### config.mk
export PLATFORM = asap7
export DESIGN_NAME = ctrl_sequencer
export DESIGN_NICKNAME = d
export VERILOG_FILES = /design/src/rtl/ctrl_pkg.sv /design/src/rtl/reg_sel_decoder.sv /design/src/rtl/ctrl_sequencer.sv
export SDC_FILE = /design/constraint.sdc
export NUM_CORES = 1
export LEC_CHECK = 0
export BUFFER_PORTS_ARGS = -buffer_cell BUFx4_ASAP7_75t_R
export CORE_MARGIN = 1.5
export CORE_UTILIZATION = 44
export CORNER = BC
export CTS_CLUSTER_SIZE = 24
export DETAILED_ROUTE_END_ITERATION = 6
export PLACE_DENSITY = 0.79
export SLEW_MARGIN = 20
export SYNTH_ARGS = -nofsm -noshare
export SYNTH_HDL_FRONTEND = slang
export SYNTH_HIERARCHICAL = 1
export SYNTH_MINIMUM_KEEP_SIZE = 0
export SYNTH_SLANG_ARGS = --single-unit
export TNS_END_PERCENT = 5
### constraint.sdc
# times in ps, capacitances in fF
create_clock -name clk -period 264 [get_ports clk]
set_input_delay 39.6 -clock clk [delete_from_list [all_inputs] [get_ports clk]]
set_output_delay 39.6 -clock clk [all_outputs]
set_load 1 [all_outputs]
### src/rtl/ctrl_pkg.sv
`default_nettype none
// ============================================================================
//  Module   : ctrl_pkg
//  Purpose  : Shared opcode constants, ALU-select bit positions, sequencer
//             state encoding and opcode-classification helpers.
//  Revision : 1.0 - initial release
// ============================================================================
package ctrl_pkg;

  // Opcode values as found in ir[31:27]
  localparam logic [4:0] c_op_add  = 5'd0;
  localparam logic [4:0] c_op_sub  = 5'd1;
  localparam logic [4:0] c_op_and  = 5'd2;
  localparam logic [4:0] c_op_or   = 5'd3;
  localparam logic [4:0] c_op_shr  = 5'd4;
  localparam logic [4:0] c_op_shl  = 5'd5;
  localparam logic [4:0] c_op_ror  = 5'd6;
  localparam logic [4:0] c_op_rol  = 5'd7;
  localparam logic [4:0] c_op_not  = 5'd8;
  localparam logic [4:0] c_op_neg  = 5'd9;
  localparam logic [4:0] c_op_mul  = 5'd10;
  localparam logic [4:0] c_op_div  = 5'd11;
  localparam logic [4:0] c_op_nop  = 5'd12;
  localparam logic [4:0] c_op_halt = 5'd13;

  // Bit positions inside the one-hot ALUControl word
  localparam int c_alu_add = 0;
  localparam int c_alu_sub = 1;
  localparam int c_alu_and = 2;
  localparam int c_alu_or  = 3;
  localparam int c_alu_shr = 4;
  localparam int c_alu_shl = 5;
  localparam int c_alu_ror = 6;
  localparam int c_alu_rol = 7;
  localparam int c_alu_mul = 8;
  localparam int c_alu_div = 9;
  localparam int c_alu_neg = 10;
  localparam int c_alu_not = 11;

  typedef enum logic [3:0] {
    ST_IDLE   = 4'd0,
    ST_T0     = 4'd1,
    ST_T1     = 4'd2,
    ST_T2     = 4'd3,
    ST_T3     = 4'd4,
    ST_T4     = 4'd5,
    ST_T5     = 4'd6,
    ST_T6     = 4'd7,
    ST_HALTED = 4'd8
  } state_e;

  typedef enum logic [2:0] {
    CLS_ALU3    = 3'd0,
    CLS_UNARY   = 3'd1,
    CLS_NOP     = 3'd2,
    CLS_HALT    = 3'd3,
    CLS_ILLEGAL = 3'd4
  } op_class_e;

  // Single-bit strobes plus ALU select; register selects are carried separately
  typedef struct packed {
    logic        pcout;
    logic        pcin;
    logic        incpc;
    logic        marin;
    logic        irin;
    logic        mdrout;
    logic        mdrin;
    logic        mdrread;
    logic        yin;
    logic        zin;
    logic        zhighout;
    logic        zlowout;
    logic        hiin;
    logic        loin;
    logic [11:0] alu;
    logic        illegal;
  } strobes_t;

  function automatic op_class_e op_class(input logic [4:0] op);
    op_class_e cls;
    case (op)
      c_op_add, c_op_sub, c_op_and, c_op_or,
      c_op_shr, c_op_shl, c_op_ror, c_op_rol,
      c_op_mul, c_op_div:   cls = CLS_ALU3;
      c_op_not, c_op_neg:   cls = CLS_UNARY;
      c_op_nop:             cls = CLS_NOP;
      c_op_halt:            cls = CLS_HALT;
      default:              cls = CLS_ILLEGAL;
    endcase
    return cls;
  endfunction

  function automatic logic [11:0] alu_select(input logic [4:0] op);
    logic [11:0] sel;
    sel = '0;
    case (op)
      c_op_add: sel[c_alu_add] = 1'b1;
      c_op_sub: sel[c_alu_sub] = 1'b1;
      c_op_and: sel[c_alu_and] = 1'b1;
      c_op_or:  sel[c_alu_or]  = 1'b1;
      c_op_shr: sel[c_alu_shr] = 1'b1;
      c_op_shl: sel[c_alu_shl] = 1'b1;
      c_op_ror: sel[c_alu_ror] = 1'b1;
      c_op_rol: sel[c_alu_rol] = 1'b1;
      c_op_mul: sel[c_alu_mul] = 1'b1;
      c_op_div: sel[c_alu_div] = 1'b1;
      c_op_neg: sel[c_alu_neg] = 1'b1;
      c_op_not: sel[c_alu_not] = 1'b1;
      default:  sel = '0;
    endcase
    return sel;
  endfunction

  // MUL/DIV produce a 64-bit result that lands in HI/LO instead of Ra
  function automatic logic is_wide_result(input logic [4:0] op);
    return (op == c_op_mul) || (op == c_op_div);
  endfunction

endpackage
`default_nettype wire

### src/rtl/reg_sel_decoder.sv
`default_nettype none
// ============================================================================
//  Module   : reg_sel_decoder
//  Purpose  : 4-bit register index plus enable to a 16-bit one-hot select.
//             Output is all-zero when the enable is low.
//  Revision : 1.0 - initial release
// ============================================================================
module reg_sel_decoder (
  input  logic [3:0]  idx_i,
  input  logic        en_i,
  output logic [15:0] sel_o
);

  // One comparator per register line keeps the result one-hot by construction
  for (genvar i = 0; i < 16; i++) begin : g_sel
    assign sel_o[i] = en_i && (idx_i == 4'(i));
  end

endmodule
`default_nettype wire

### src/rtl/ctrl_sequencer.sv
`default_nettype none
// ============================================================================
//  Module   : ctrl_sequencer
//  Purpose  : Hardwired control unit for the phase-1 bus datapath. Sequences
//             fetch (T0-T2) and execute (T3-T6) and drives the register,
//             memory and ALU strobes as a decode of state plus IR fields.
//  Revision : 1.0 - initial release
// ============================================================================
module ctrl_sequencer #(
  parameter int unsigned RESET_PC_WAIT = 1
) (
  input  logic        clk,
  input  logic        clr,
  input  logic        run_en,
  input  logic [31:0] ir,
  input  logic        mem_ready,
  output logic [15:0] Rout,
  output logic [15:0] Rin,
  output logic        PCout,
  output logic        PCin,
  output logic        IncPC,
  output logic        MARin,
  output logic        IRin,
  output logic        MDRout,
  output logic        MDRin,
  output logic        MDRRead,
  output logic        Yin,
  output logic        Zin,
  output logic        Zhighout,
  output logic        Zlowout,
  output logic        HIin,
  output logic        LOin,
  output logic [11:0] ALUControl,
  output logic        run,
  output logic        illegal_op
);
  import ctrl_pkg::*;

  // Counter only ever reaches RESET_PC_WAIT-1 before saturating
  localparam int unsigned c_wait_w = (RESET_PC_WAIT < 2) ? 1 : $clog2(RESET_PC_WAIT);

  state_e                state_q, state_d;
  logic [c_wait_w-1:0]   wait_q, wait_d;
  logic                  t1_wait_q;
  logic [16:0]           ir_q;

  logic [16:0]           w_ir_hi;
  logic [4:0]            w_op;
  logic [3:0]            w_ra, w_rb, w_rc;
  op_class_e             w_class;
  logic                  w_wide;
  logic [11:0]           w_alu;
  logic                  w_wait_done;

  strobes_t              w_sb, w_sb_out;
  logic                  w_rout_en, w_rin_en;
  logic [3:0]            w_rout_idx, w_rin_idx;

  // Low IR bits carry immediates that this control unit never looks at
  logic                  w_unused_ir;
  assign w_unused_ir = ^ir[14:0];

  // The datapath IR loads at the edge ending T2, so T3 decodes it live and
  // snapshots it; T4-T6 then work from the snapshot.
  assign w_ir_hi = (state_q == ST_T3) ? ir[31:15] : ir_q;
  assign w_op    = w_ir_hi[16:12];
  assign w_ra    = w_ir_hi[11:8];
  assign w_rb    = w_ir_hi[7:4];
  assign w_rc    = w_ir_hi[3:0];

  assign w_class = op_class(w_op);
  assign w_wide  = is_wide_result(w_op);
  assign w_alu   = alu_select(w_op);

  // IDLE always lasts at least one cycle because reset itself lands there
  assign w_wait_done = (32'(wait_q) + 32'd1) >= 32'(RESET_PC_WAIT);

  // State, wait counter, T1 re-entry flag and IR snapshot
  always_ff @(posedge clk) begin
    if (clr) begin
      state_q   <= ST_IDLE;
      wait_q    <= '0;
      t1_wait_q <= 1'b0;
      ir_q      <= '0;
    end else begin
      state_q   <= state_d;
      wait_q    <= wait_d;
      t1_wait_q <= (state_q == ST_T1) && !mem_ready;
      if (state_q == ST_T3) begin
        ir_q <= ir[31:15];
      end
    end
  end

  // Next-state and Moore strobe decode
  always_comb begin
    state_d    = state_q;
    wait_d     = wait_q;
    w_sb       = '0;
    w_rout_en  = 1'b0;
    w_rout_idx = '0;
    w_rin_en   = 1'b0;
    w_rin_idx  = '0;

    case (state_q)
      ST_IDLE: begin
        if (!w_wait_done) begin
          wait_d = wait_q + c_wait_w'(1);
        end else if (run_en) begin
          state_d = ST_T0;
        end
      end

      ST_T0: begin
        if (run_en) begin
          w_sb.pcout = 1'b1;
          w_sb.marin = 1'b1;
          w_sb.incpc = 1'b1;
          w_sb.zin   = 1'b1;
          state_d    = ST_T1;
        end
      end

      ST_T1: begin
        // PC is written back only once even if memory stalls
        w_sb.mdrread = 1'b1;
        w_sb.mdrin   = 1'b1;
        if (!t1_wait_q) begin
          w_sb.zlowout = 1'b1;
          w_sb.pcin    = 1'b1;
        end
        if (mem_ready) begin
          state_d = ST_T2;
        end
      end

      ST_T2: begin
        w_sb.mdrout = 1'b1;
        w_sb.irin   = 1'b1;
        state_d     = ST_T3;
      end

      ST_T3: begin
        case (w_class)
          CLS_ALU3: begin
            w_rout_en  = 1'b1;
            w_rout_idx = w_rb;
            w_sb.yin   = 1'b1;
            state_d    = ST_T4;
          end
          CLS_UNARY: begin
            w_rout_en  = 1'b1;
            w_rout_idx = w_rb;
            w_sb.alu   = w_alu;
            w_sb.zin   = 1'b1;
            state_d    = ST_T4;
          end
          CLS_NOP:  state_d = ST_T0;
          CLS_HALT: state_d = ST_HALTED;
          default: begin
            w_sb.illegal = 1'b1;
            state_d      = ST_T0;
          end
        endcase
      end

      ST_T4: begin
        if (w_class == CLS_UNARY) begin
          w_sb.zlowout = 1'b1;
          w_rin_en     = 1'b1;
          w_rin_idx    = w_ra;
          state_d      = ST_T0;
        end else begin
          w_rout_en  = 1'b1;
          w_rout_idx = w_rc;
          w_sb.alu   = w_alu;
          w_sb.zin   = 1'b1;
          state_d    = ST_T5;
        end
      end

      ST_T5: begin
        w_sb.zlowout = 1'b1;
        if (w_wide) begin
          w_sb.loin = 1'b1;
          state_d   = ST_T6;
        end else begin
          w_rin_en  = 1'b1;
          w_rin_idx = w_ra;
          state_d   = ST_T0;
        end
      end

      ST_T6: begin
        w_sb.zhighout = 1'b1;
        w_sb.hiin     = 1'b1;
        state_d       = ST_T0;
      end

      ST_HALTED: state_d = ST_HALTED;

      default: state_d = ST_IDLE;
    endcase
  end

  // Reset blanks every output in the same cycle so an aborted step leaves no strobe
  assign w_sb_out = clr ? '0 : w_sb;

  reg_sel_decoder u_rout_dec (
    .idx_i (w_rout_idx),
    .en_i  (w_rout_en && !clr),
    .sel_o (Rout)
  );

  reg_sel_decoder u_rin_dec (
    .idx_i (w_rin_idx),
    .en_i  (w_rin_en && !clr),
    .sel_o (Rin)
  );

  assign PCout      = w_sb_out.pcout;
  assign PCin       = w_sb_out.pcin;
  assign IncPC      = w_sb_out.incpc;
  assign MARin      = w_sb_out.marin;
  assign IRin       = w_sb_out.irin;
  assign MDRout     = w_sb_out.mdrout;
  assign MDRin      = w_sb_out.mdrin;
  assign MDRRead    = w_sb_out.mdrread;
  assign Yin        = w_sb_out.yin;
  assign Zin        = w_sb_out.zin;
  assign Zhighout   = w_sb_out.zhighout;
  assign Zlowout    = w_sb_out.zlowout;
  assign HIin       = w_sb_out.hiin;
  assign LOin       = w_sb_out.loin;
  assign ALUControl = w_sb_out.alu;
  assign illegal_op = w_sb_out.illegal;
  assign run        = !clr && (state_q != ST_IDLE) && (state_q != ST_HALTED);

endmodule
`default_nettype wire
### asap7_excerpts/config.mk
# From asap7/config.mk (excerpt)
# The design's config.mk overrides what is set with ?=.
export DONT_USE_CELLS          = *x1p*_ASAP7* *xp*_ASAP7*
export DONT_USE_CELLS          += SDF* ICG*
export MIN_ROUTING_LAYER       ?= M2
export MIN_CLK_ROUTING_LAYER   ?= M4
export MAX_ROUTING_LAYER       ?= M7
### asap7_excerpts/tech.lef
# From asap7/lef/asap7_tech_1x_201209.lef (excerpt)
LAYER M1
  TYPE ROUTING ;
  DIRECTION VERTICAL ;
  PITCH 0.036 ;
  WIDTH 0.018 ;
END M1
LAYER M2
  TYPE ROUTING ;
  DIRECTION HORIZONTAL ;
  WIDTH 0.018 ;
  PITCH 0.045 0.036 ;
END M2
LAYER M3
  TYPE ROUTING ;
  DIRECTION VERTICAL ;
  PITCH 0.036 ;
  WIDTH 0.018 ;
END M3
LAYER M4
  TYPE ROUTING ;
  DIRECTION HORIZONTAL ;
  PITCH 0.048 ;
  WIDTH 0.024 ;
END M4
LAYER M5
  TYPE ROUTING ;
  DIRECTION VERTICAL ;
  PITCH 0.048 ;
  WIDTH 0.024 ;
END M5
LAYER M6
  TYPE ROUTING ;
  DIRECTION HORIZONTAL ;
  PITCH 0.064 ;
  WIDTH 0.032 ;
END M6
LAYER M7
  TYPE ROUTING ;
  DIRECTION VERTICAL ;
  PITCH 0.064 ;
  WIDTH 0.032 ;
  TYPE ROUTING ;
  DIRECTION VERTICAL ;
END M7
# From asap7/lef/asap7sc7p5t_28_R_1x_220121a.lef (excerpt)
SITE asap7sc7p5t
  CLASS CORE ;
  SIZE 0.054 BY 0.270 ;
END asap7sc7p5t
### asap7_excerpts/setRC.tcl
# From asap7/setRC.tcl (excerpt)
# kohm/um and fF/um, for estimates until the routed wires are extracted.
set_layer_rc -layer M2 -resistance 4.62311E-02 -capacitance 1.84542E-01
set_layer_rc -layer M3 -resistance 3.63251E-02 -capacitance 1.53955E-01
set_layer_rc -layer M4 -resistance 2.03083E-02 -capacitance 1.89434E-01
set_layer_rc -layer M5 -resistance 1.93005E-02 -capacitance 1.71593E-01
set_layer_rc -layer M6 -resistance 1.18619E-02 -capacitance 1.76146E-01
set_layer_rc -layer M7 -resistance 1.25311E-02 -capacitance 1.47030E-01
set_wire_rc -signal -resistance 3.23151E-02 -capacitance 1.73323E-01
set_wire_rc -clock -resistance 5.13971E-02 -capacitance 1.44549E-01
### asap7_excerpts/cells.lib
/* Excerpt of the cell library that the flow read, with its values unchanged. It holds, for a
   selection of cell families, the type with the most total area after synthesis. Some cells of the
   worst setup path after layout are included. Some of that path's arcs have their delay table, with
   only the index points near the path's slews and loads. Of an arc's conditions, only those that
   set its delay on the path are kept. The other tables are samples, cut to their first index
   points. Units and nominal conditions, the same in each file, are given once. Everything else is
   left out. */
/* asap7/lib/NLDM/asap7sc7p5t_AO_RVT_FF_nldm_211120.lib.gz */
library (asap7sc7p5t_AO_RVT_FF_nldm_211120) {
  delay_model : table_lookup;
  capacitive_load_unit (1,ff);
  leakage_power_unit : "1pW";
  time_unit : "1ps";
  voltage_unit : "1V";
  input_threshold_pct_fall : 50;
  input_threshold_pct_rise : 50;
  nom_temperature : 0;
  nom_voltage : 0.77;
  output_threshold_pct_fall : 50;
  output_threshold_pct_rise : 50;
  slew_lower_threshold_pct_fall : 10;
  slew_lower_threshold_pct_rise : 10;
  slew_upper_threshold_pct_fall : 90;
  slew_upper_threshold_pct_rise : 90;
  operating_conditions (PVT_0P77V_0C) {
    process : 1;
    temperature : 0;
    voltage : 0.77;
  }
  lu_table_template (delay_template_7x7_x1) {
    variable_1 : input_net_transition;
    variable_2 : total_output_net_capacitance;
  }
  cell (AO22x1_ASAP7_75t_R) {
    area : 0.13122;
    pin (Y) {
      direction : output;
      function : "(A1 * A2) + (B1 * B2)";
      max_capacitance : 46.08;
      timing () {
        related_pin : "B2";
        timing_sense : positive_unate;
        timing_type : combinational;
        when : "(!A1 * A2 * B1)";
        cell_fall (delay_template_7x7_x1) {
          index_1 ("10, 20, 40");
          index_2 ("0.72, 1.44, 2.88");
          values ( \
            "18.5216, 20.8743, 24.8632", \
            "21.5681, 23.885, 27.8604", \
            "26.3802, 28.7921, 32.8667" \
          );
        }
      }
    }
    pin (A1) {
      direction : input;
      capacitance : 0.415121;
      rise_capacitance : 0.415121;
      fall_capacitance : 0.414887;
    }
    pin (A2) {
      direction : input;
      capacitance : 0.451093;
      rise_capacitance : 0.445555;
      fall_capacitance : 0.451093;
    }
    pin (B1) {
      direction : input;
      capacitance : 0.439486;
      rise_capacitance : 0.439486;
      fall_capacitance : 0.434294;
    }
    pin (B2) {
      direction : input;
      capacitance : 0.466129;
      rise_capacitance : 0.466129;
      fall_capacitance : 0.465552;
    }
  }
}
/* asap7/lib/NLDM/asap7sc7p5t_OA_RVT_FF_nldm_211120.lib.gz */
library (asap7sc7p5t_OA_RVT_FF_nldm_211120) {
  cell (OA21x2_ASAP7_75t_R) {
    area : 0.10206;
    leakage_power () {
      value : 118.393;
    }
    pin (Y) {
      direction : output;
      function : "(A1 * B) + (A2 * B)";
      max_capacitance : 92.16;
    }
    pin (A1) {
      direction : input;
      capacitance : 0.618357;
      rise_capacitance : 0.61012;
      fall_capacitance : 0.618357;
    }
    pin (A2) {
      direction : input;
      capacitance : 0.64849;
      rise_capacitance : 0.64849;
      fall_capacitance : 0.648421;
    }
    pin (B) {
      direction : input;
      capacitance : 0.636321;
      rise_capacitance : 0.636321;
      fall_capacitance : 0.629252;
    }
  }
}
/* asap7/lib/NLDM/asap7sc7p5t_SIMPLE_RVT_FF_nldm_211120.lib.gz */
library (asap7sc7p5t_SIMPLE_RVT_FF_nldm_250407) {
  lu_table_template (delay_template_7x7) {
    variable_1 : input_net_transition;
    variable_2 : total_output_net_capacitance;
  }
  power_lut_template (power_template_7x7) {
    variable_1 : input_transition_time;
    variable_2 : total_output_net_capacitance;
  }
  cell (AND4x2_ASAP7_75t_R) {
    area : 0.11664;
    pin (Y) {
      direction : output;
      function : "(A * B * C * D)";
      max_capacitance : 92.16;
      timing () {
        related_pin : "D";
        timing_sense : positive_unate;
        timing_type : combinational;
        cell_rise (delay_template_7x7) {
          index_1 ("10, 20");
          index_2 ("1.44, 2.88");
          values ( \
            "26.9154, 30.1883", \
            "27.9629, 31.232" \
          );
        }
      }
    }
    pin (A) {
      direction : input;
      capacitance : 0.656848;
      rise_capacitance : 0.655768;
      fall_capacitance : 0.656848;
    }
    pin (B) {
      direction : input;
      capacitance : 0.613642;
      rise_capacitance : 0.613642;
      fall_capacitance : 0.602716;
    }
    pin (C) {
      direction : input;
      capacitance : 0.611367;
      rise_capacitance : 0.611367;
      fall_capacitance : 0.600087;
    }
    pin (D) {
      direction : input;
      capacitance : 0.629098;
      rise_capacitance : 0.629098;
      fall_capacitance : 0.616871;
    }
  }
  cell (AND5x1_ASAP7_75t_R) {
    area : 0.11664;
    cell_leakage_power : 56.8964;
    leakage_power () {
      value : 56.8964;
    }
    pin (Y) {
      direction : output;
      function : "(A * B * C * D * E)";
      max_capacitance : 368.64;
      internal_power () {
        related_pin : "E";
        rise_power (power_template_7x7) {
          index_1 ("5, 10, 20");
          index_2 ("5.76, 11.52");
          values ( \
            "0.373431, 0.375167", \
            "0.367477, 0.368111", \
            "0.36062, 0.363043" \
          );
        }
      }
    }
    pin (A) {
      direction : input;
      capacitance : 0.565781;
      rise_capacitance : 0.563914;
      fall_capacitance : 0.565781;
    }
    pin (B) {
      direction : input;
      capacitance : 0.521039;
      rise_capacitance : 0.521039;
      fall_capacitance : 0.510908;
    }
    pin (C) {
      direction : input;
      capacitance : 0.519626;
      rise_capacitance : 0.519626;
      fall_capacitance : 0.508592;
    }
    pin (D) {
      direction : input;
      capacitance : 0.519304;
      rise_capacitance : 0.519304;
      fall_capacitance : 0.507665;
    }
    pin (E) {
      direction : input;
      capacitance : 0.560405;
      rise_capacitance : 0.560405;
      fall_capacitance : 0.547897;
    }
  }
  cell (NOR2x2_ASAP7_75t_R) {
    area : 0.1458;
    pin (Y) {
      direction : output;
      function : "(!A * !B)";
      max_capacitance : 92.16;
      timing () {
        related_pin : "A";
        timing_sense : negative_unate;
        timing_type : combinational;
        cell_rise (delay_template_7x7) {
          index_1 ("10, 20");
          index_2 ("1.44, 2.88, 5.76");
          values ( \
            "8.0315, 10.0268, 13.8147", \
            "9.58337, 11.9701, 16.1739" \
          );
        }
      }
    }
    pin (A) {
      direction : input;
      capacitance : 2.10831;
      rise_capacitance : 2.03878;
      fall_capacitance : 2.10831;
    }
    pin (B) {
      direction : input;
      capacitance : 2.22658;
      rise_capacitance : 2.22658;
      fall_capacitance : 2.22236;
    }
  }
}
/* asap7/lib/NLDM/asap7sc7p5t_SEQ_RVT_FF_nldm_220123.lib */
library (asap7sc7p5t_SEQ_RVT_FF_nldm_220123) {
  lu_table_template (delay_template_7x7) {
    variable_1 : input_net_transition;
    variable_2 : total_output_net_capacitance;
  }
  power_lut_template (passive_power_template_7x1) {
    variable_1 : input_transition_time;
  }
  cell (DFFHQNx1_ASAP7_75t_R) {
    area : 0.2916;
    leakage_power () {
      value : 150.698;
    }
    pin (QN) {
      direction : output;
      function : "IQN";
      max_capacitance : 46.08;
      timing () {
        related_pin : "CLK";
        timing_sense : non_unate;
        timing_type : rising_edge;
        cell_rise (delay_template_7x7) {
          index_1 ("20, 40");
          index_2 ("1.44, 2.88, 5.76");
          values ( \
            "41.225, 46.6707, 55.7888", \
            "44.9369, 50.3807, 59.4977" \
          );
        }
      }
    }
    pin (CLK) {
      direction : input;
      capacitance : 0.52201;
      rise_capacitance : 0.517449;
      fall_capacitance : 0.52201;
      internal_power () {
        when : "(!D * !QN)";
        fall_power (passive_power_template_7x1) {
          index_1 ("5, 10, 20");
          values ( \
            "0.729938, 0.724046, 0.718802" \
          );
        }
      }
    }
    pin (D) {
      direction : input;
      capacitance : 0.62135;
      rise_capacitance : 0.62135;
      fall_capacitance : 0.619256;
    }
    ff (IQN,IQNN) {
      clocked_on : "CLK";
      next_state : "!D";
    }
  }
}
Cells and area after synthesis, for the excerpt's cell types
Instances and area: DFFHQNx1 (number 18, total area 5.249 sq um); AND5x1 (number 20, total area 2.333 sq um); OA21x2 (number 14, total area 1.429 sq um); AND4x2 (number 6, total area 0.700 sq um); AO22x1 (number 4, total area 0.525 sq um); NOR2x2 (number 2, total area 0.292 sq um); other types (29) (number 171, total area 16.023 sq um); all cells (number 235, total area 26.550 sq um).

Slew, load and delay along the final worst setup path
Extracted parasitics: loads include the wires, and delays are computed at the effective capacitance, not at the whole load.

Path type: flip-flop to output port. Clock arrival at the launching flip-flop: 34.5 ps.

Arc by arc: DFFHQNx1 (timing arc CLK -> QN, edge in and out rise -> rise, input wire delay 0.0 ps, input slew 25.0 ps, fanout 3, load 3.62 fF, cell delay 49.9 ps); NAND2x1 (timing arc B -> Y, edge in and out rise -> fall, input wire delay 0.2 ps, input slew 30.7 ps, fanout 4, load 2.96 fF, cell delay 15.8 ps); OR5x1 (timing arc A -> Y, edge in and out fall -> fall, input wire delay 0.3 ps, input slew 21.4 ps, fanout 2, load 2.45 fF, cell delay 35.3 ps); OA21x2 (timing arc B -> Y, edge in and out fall -> fall, input wire delay 0.2 ps, input slew 21.0 ps, fanout 2, load 2.05 fF, cell delay 18.3 ps); OA31x2 (timing arc A1 -> Y, edge in and out fall -> fall, input wire delay 0.2 ps, input slew 10.0 ps, fanout 5, load 3.71 fF, cell delay 21.6 ps); AO22x1 (timing arc B2 -> Y, edge in and out fall -> fall, input wire delay 0.6 ps, input slew 16.3 ps, fanout 1, load 1.35 fF, cell delay 22.5 ps); BUFx6f (timing arc A -> Y, edge in and out fall -> fall, input wire delay 0.1 ps, input slew 11.2 ps, fanout 10, load 9.63 fF, cell delay 16.4 ps); NOR2x2 (timing arc A -> Y, edge in and out fall -> rise, input wire delay 2.2 ps, input slew 14.4 ps, fanout 4, load 3.03 fF, cell delay 11.0 ps); AND4x2 (timing arc D -> Y, edge in and out rise -> rise, input wire delay 0.2 ps, input slew 13.9 ps, fanout 1, load 1.11 fF, cell delay 26.5 ps); BUFx4 (timing arc A -> Y, edge in and out rise -> rise, input wire delay 0.2 ps, input slew 10.7 ps, fanout 1, load 1.26 fF, cell delay 18.2 ps).

Arrival time: 274.1 ps. Required time: 224.4 ps. Setup slack: -49.7 ps.

==> metrics <==
outcome=finished with violations; violated checks=setup timing; gp weighted congestion=0.5552; final worst-path cycle share=118.8%; core box area=58.38 um2; Layout Cells excl Fill=402; Placement Setup Slack=-13.13 ps; Yosys reg bits=18; Final Hold Viols=0; minimum clock period=313.7 ps; count of TritonRoute iterations in the first routing pass=3; total grt overflow=0; Cells after Synth=235; wire length of the first global-routing pass=1241 um; final worst setup slack=-49.72 ps; DRT iter0 DRCs=94; critical path launch point type=register; num ports=96; area leader, netlist=DFFHQNx1; fin area=40.93 um2; HP Start=mem_ready; post-DP HPWL=613.7 um; slowest CP cell=DFFHQNx1; antenna-violating nets left=0; Worst Path Arrival=274 ps; CTS Buffer Depth=2; later-pin clock latency in the skew report=34 ps; P_leak=33.13 nW; gr usage total=8.326%; largest net degree at the start of global routing=14; Die Area=115.9 um2; Worst Hold Class=in -> reg; CTS Root Cell=BUFx2; WL/cell=1.928 um; Syn-to-layout area delta=54.15%; Vias/cell=6.692; Vias=2,690; Synth area leaders=DFFHQNx1 20%, AND5x1 8.8%, AND2x2 5.9%, AND3x1 5.9%, OA21x2 5.4%; WS Path Type=reg -> out; sequential share of the synthesized area=19.77%; Post-synth top flop=DFFHQNx1; vias in the first global route=2,595; htree depth=1; Post-synth ARST share=0%; worst slew pin tran=40.30 ps; Worst setup EP type=primary output; FMAX=3188 MHz; final wirelength=775 um; Unique masters post-synth=35; n_diodes=0; Initial Util=45.48%; Multi-input gate area=18.75 um2; clock sinks=18; most common cell in the netlist=AND5x1; clk_skew=3.027 ps; Setup-failing EPs final=45; port bufs=80; Storage cell area=5.249 um2; post-layout net count=383; Placed Cells=393; synth warn=34; launching point of the worst reg2reg path=state_q[2]; Mapped Area=26.55 um2; Syn Area/Cell=0.1130 um2; Worst VDD drop=2182 uV; Fillers=317; Critical path origin=state_q[1]; worst rel slew slack=87.40%; RSZ-0062 raised after global routing=yes; PwrDens=5461 nW/um2; num rows=28; Die H=10.77 um; Die X=10.77 um; Clk pin slew, worst setup/hold paths=25 ps; net count after synthesis=271; Post-synth top cells=20 x AND5x1, 18 x AND2x2, 18 x AND3x1, 18 x DFFHQNx1, 18 x INVx1; MaxCap Viol Count=0; CTS buffer count=3; placement-stage cell area=38.33 um2; critical path required time=224 ps; share of layout cells above drive strength 1=59.83%; Hold Buf Count CTS=0; fin. max-slew vios=0; Synth top area share=19.77%; CTS tree=built; DRC errors left=0; CP cell instances=NAND2x1 > OR5x1 > OA21x2 > OA31x2 > AO22x1 > BUFx6f > NOR2x2 > AND4x2 > BUFx4; crit path max fanout=10; slowest stage delay, CP=50 ps
## layer usage
metal  share of wire (%)  GRT usage [%]  up-vias  wire length [um]
M1                     -              -     1086                 -
M2                    35          17.27     1374               271
M7                     0              0        -                 0
M4                   8.8          1.889       50                68
M5                   4.9          2.399        0                38
M3                    51          18.38      180               397
M6                     0              0        0                 0
## what timing repair did
action	4_1_cts	5_1_grt
cloned	2	0
pin swaps	11	6
resized for setup	44	7
setup buffers	3	0
endpoints found under the setup margin	45	47
## through the flow
step / utilization [%] / setup TNS [ps] / hold WS, ps / power (mW)
2_1_floorplan: - / -13.14 / 44.60 / 0.1423
3_3_place_gp: 65.66 / -257.8 / 45.99 / 0.1661
3_5_place_dp: 65.66 / -296.3 / 46.23 / 0.1664
4_1_cts: 69.18 / -1652 / 25.24 / 0.2230
5_1_grt: 70.10 / -2084 / 24.10 / 0.2298
6_report: 70.10 / -1713 / 25.60 / 0.2235
## kinds of logic after synthesis
family	Yosys count	share of synthesized area [%]
flops	18	19.77
simple gates	122	45.85
buf+inv	48	13.40
compound gates	47	20.98
## sequential cells by signal (all words and copies together) (netlist names)
register and count:
state_q 4, t1_wait_q 1, ir_q 13
## critical path, delay by kind of cell, from the launching register on
family	cells	cell delay, ps
AND/OR/NAND/NOR	4	89
buffers and inverters	2	35
flip-flops	1	50
AO/OA/AOI/OAI	3	62
## cell type report
class / instances / area share (%)
Clock buffer: 4 / 0.8194
Timing Repair Buffer: 128 / 33.02
Inverter: 27 / 3.527
Tap cell: 56 / 3.990
Multi-Input combinational cell: 169 / 45.81
Sequential cell: 18 / 12.83
## layout by cell type (no fill, tap or decap), types with 2 or more instances in the layout
cell       n
NAND2x1   15
AND4x1    11
AND3x1    18
INVx1     18
BUFx4     55
BUFx2      3
BUFx3     38
AND5x2     3
AOI211x1   2
AND2x2    18
AO21x1     7
BUFx6f    17
NOR2x1     9
OR5x1      4
AO22x1     2
OA211x2    7
OA21x2    14
OAI21x1    2
DFFHQNx1  18
AND3x4     3
OR3x1      4
BUFx4f    19
AO22x2     2
NOR2x2     5
OA31x2     2
INVx2      4
OR4x1      4
INVx3      3
AOI21x1    6
AND4x2     6
AND5x1    17
## power breakdown
group | internal [mW] | total [mW] | switching (mW)
clock | 0.0245 | 0.0588 | 0.0342
sequential | 0.105 | 0.106 | 0.00180
combinational | 0.0319 | 0.0582 | 0.0263
total | 0.161 | 0.223 | 0.0623
## final timing paths
path | depth (start not counted) | endpoint | slack [ps]
worst min register to register | 2 | ir_q[10] | 47
worst min-delay path | 3 | t1_wait_q | 26
worst max register to register | 8 | state_q[3] | 75
worst max-delay path | 9 | Rout[1] | -50
No activity file was read; power rests on OpenSTA's default activity.
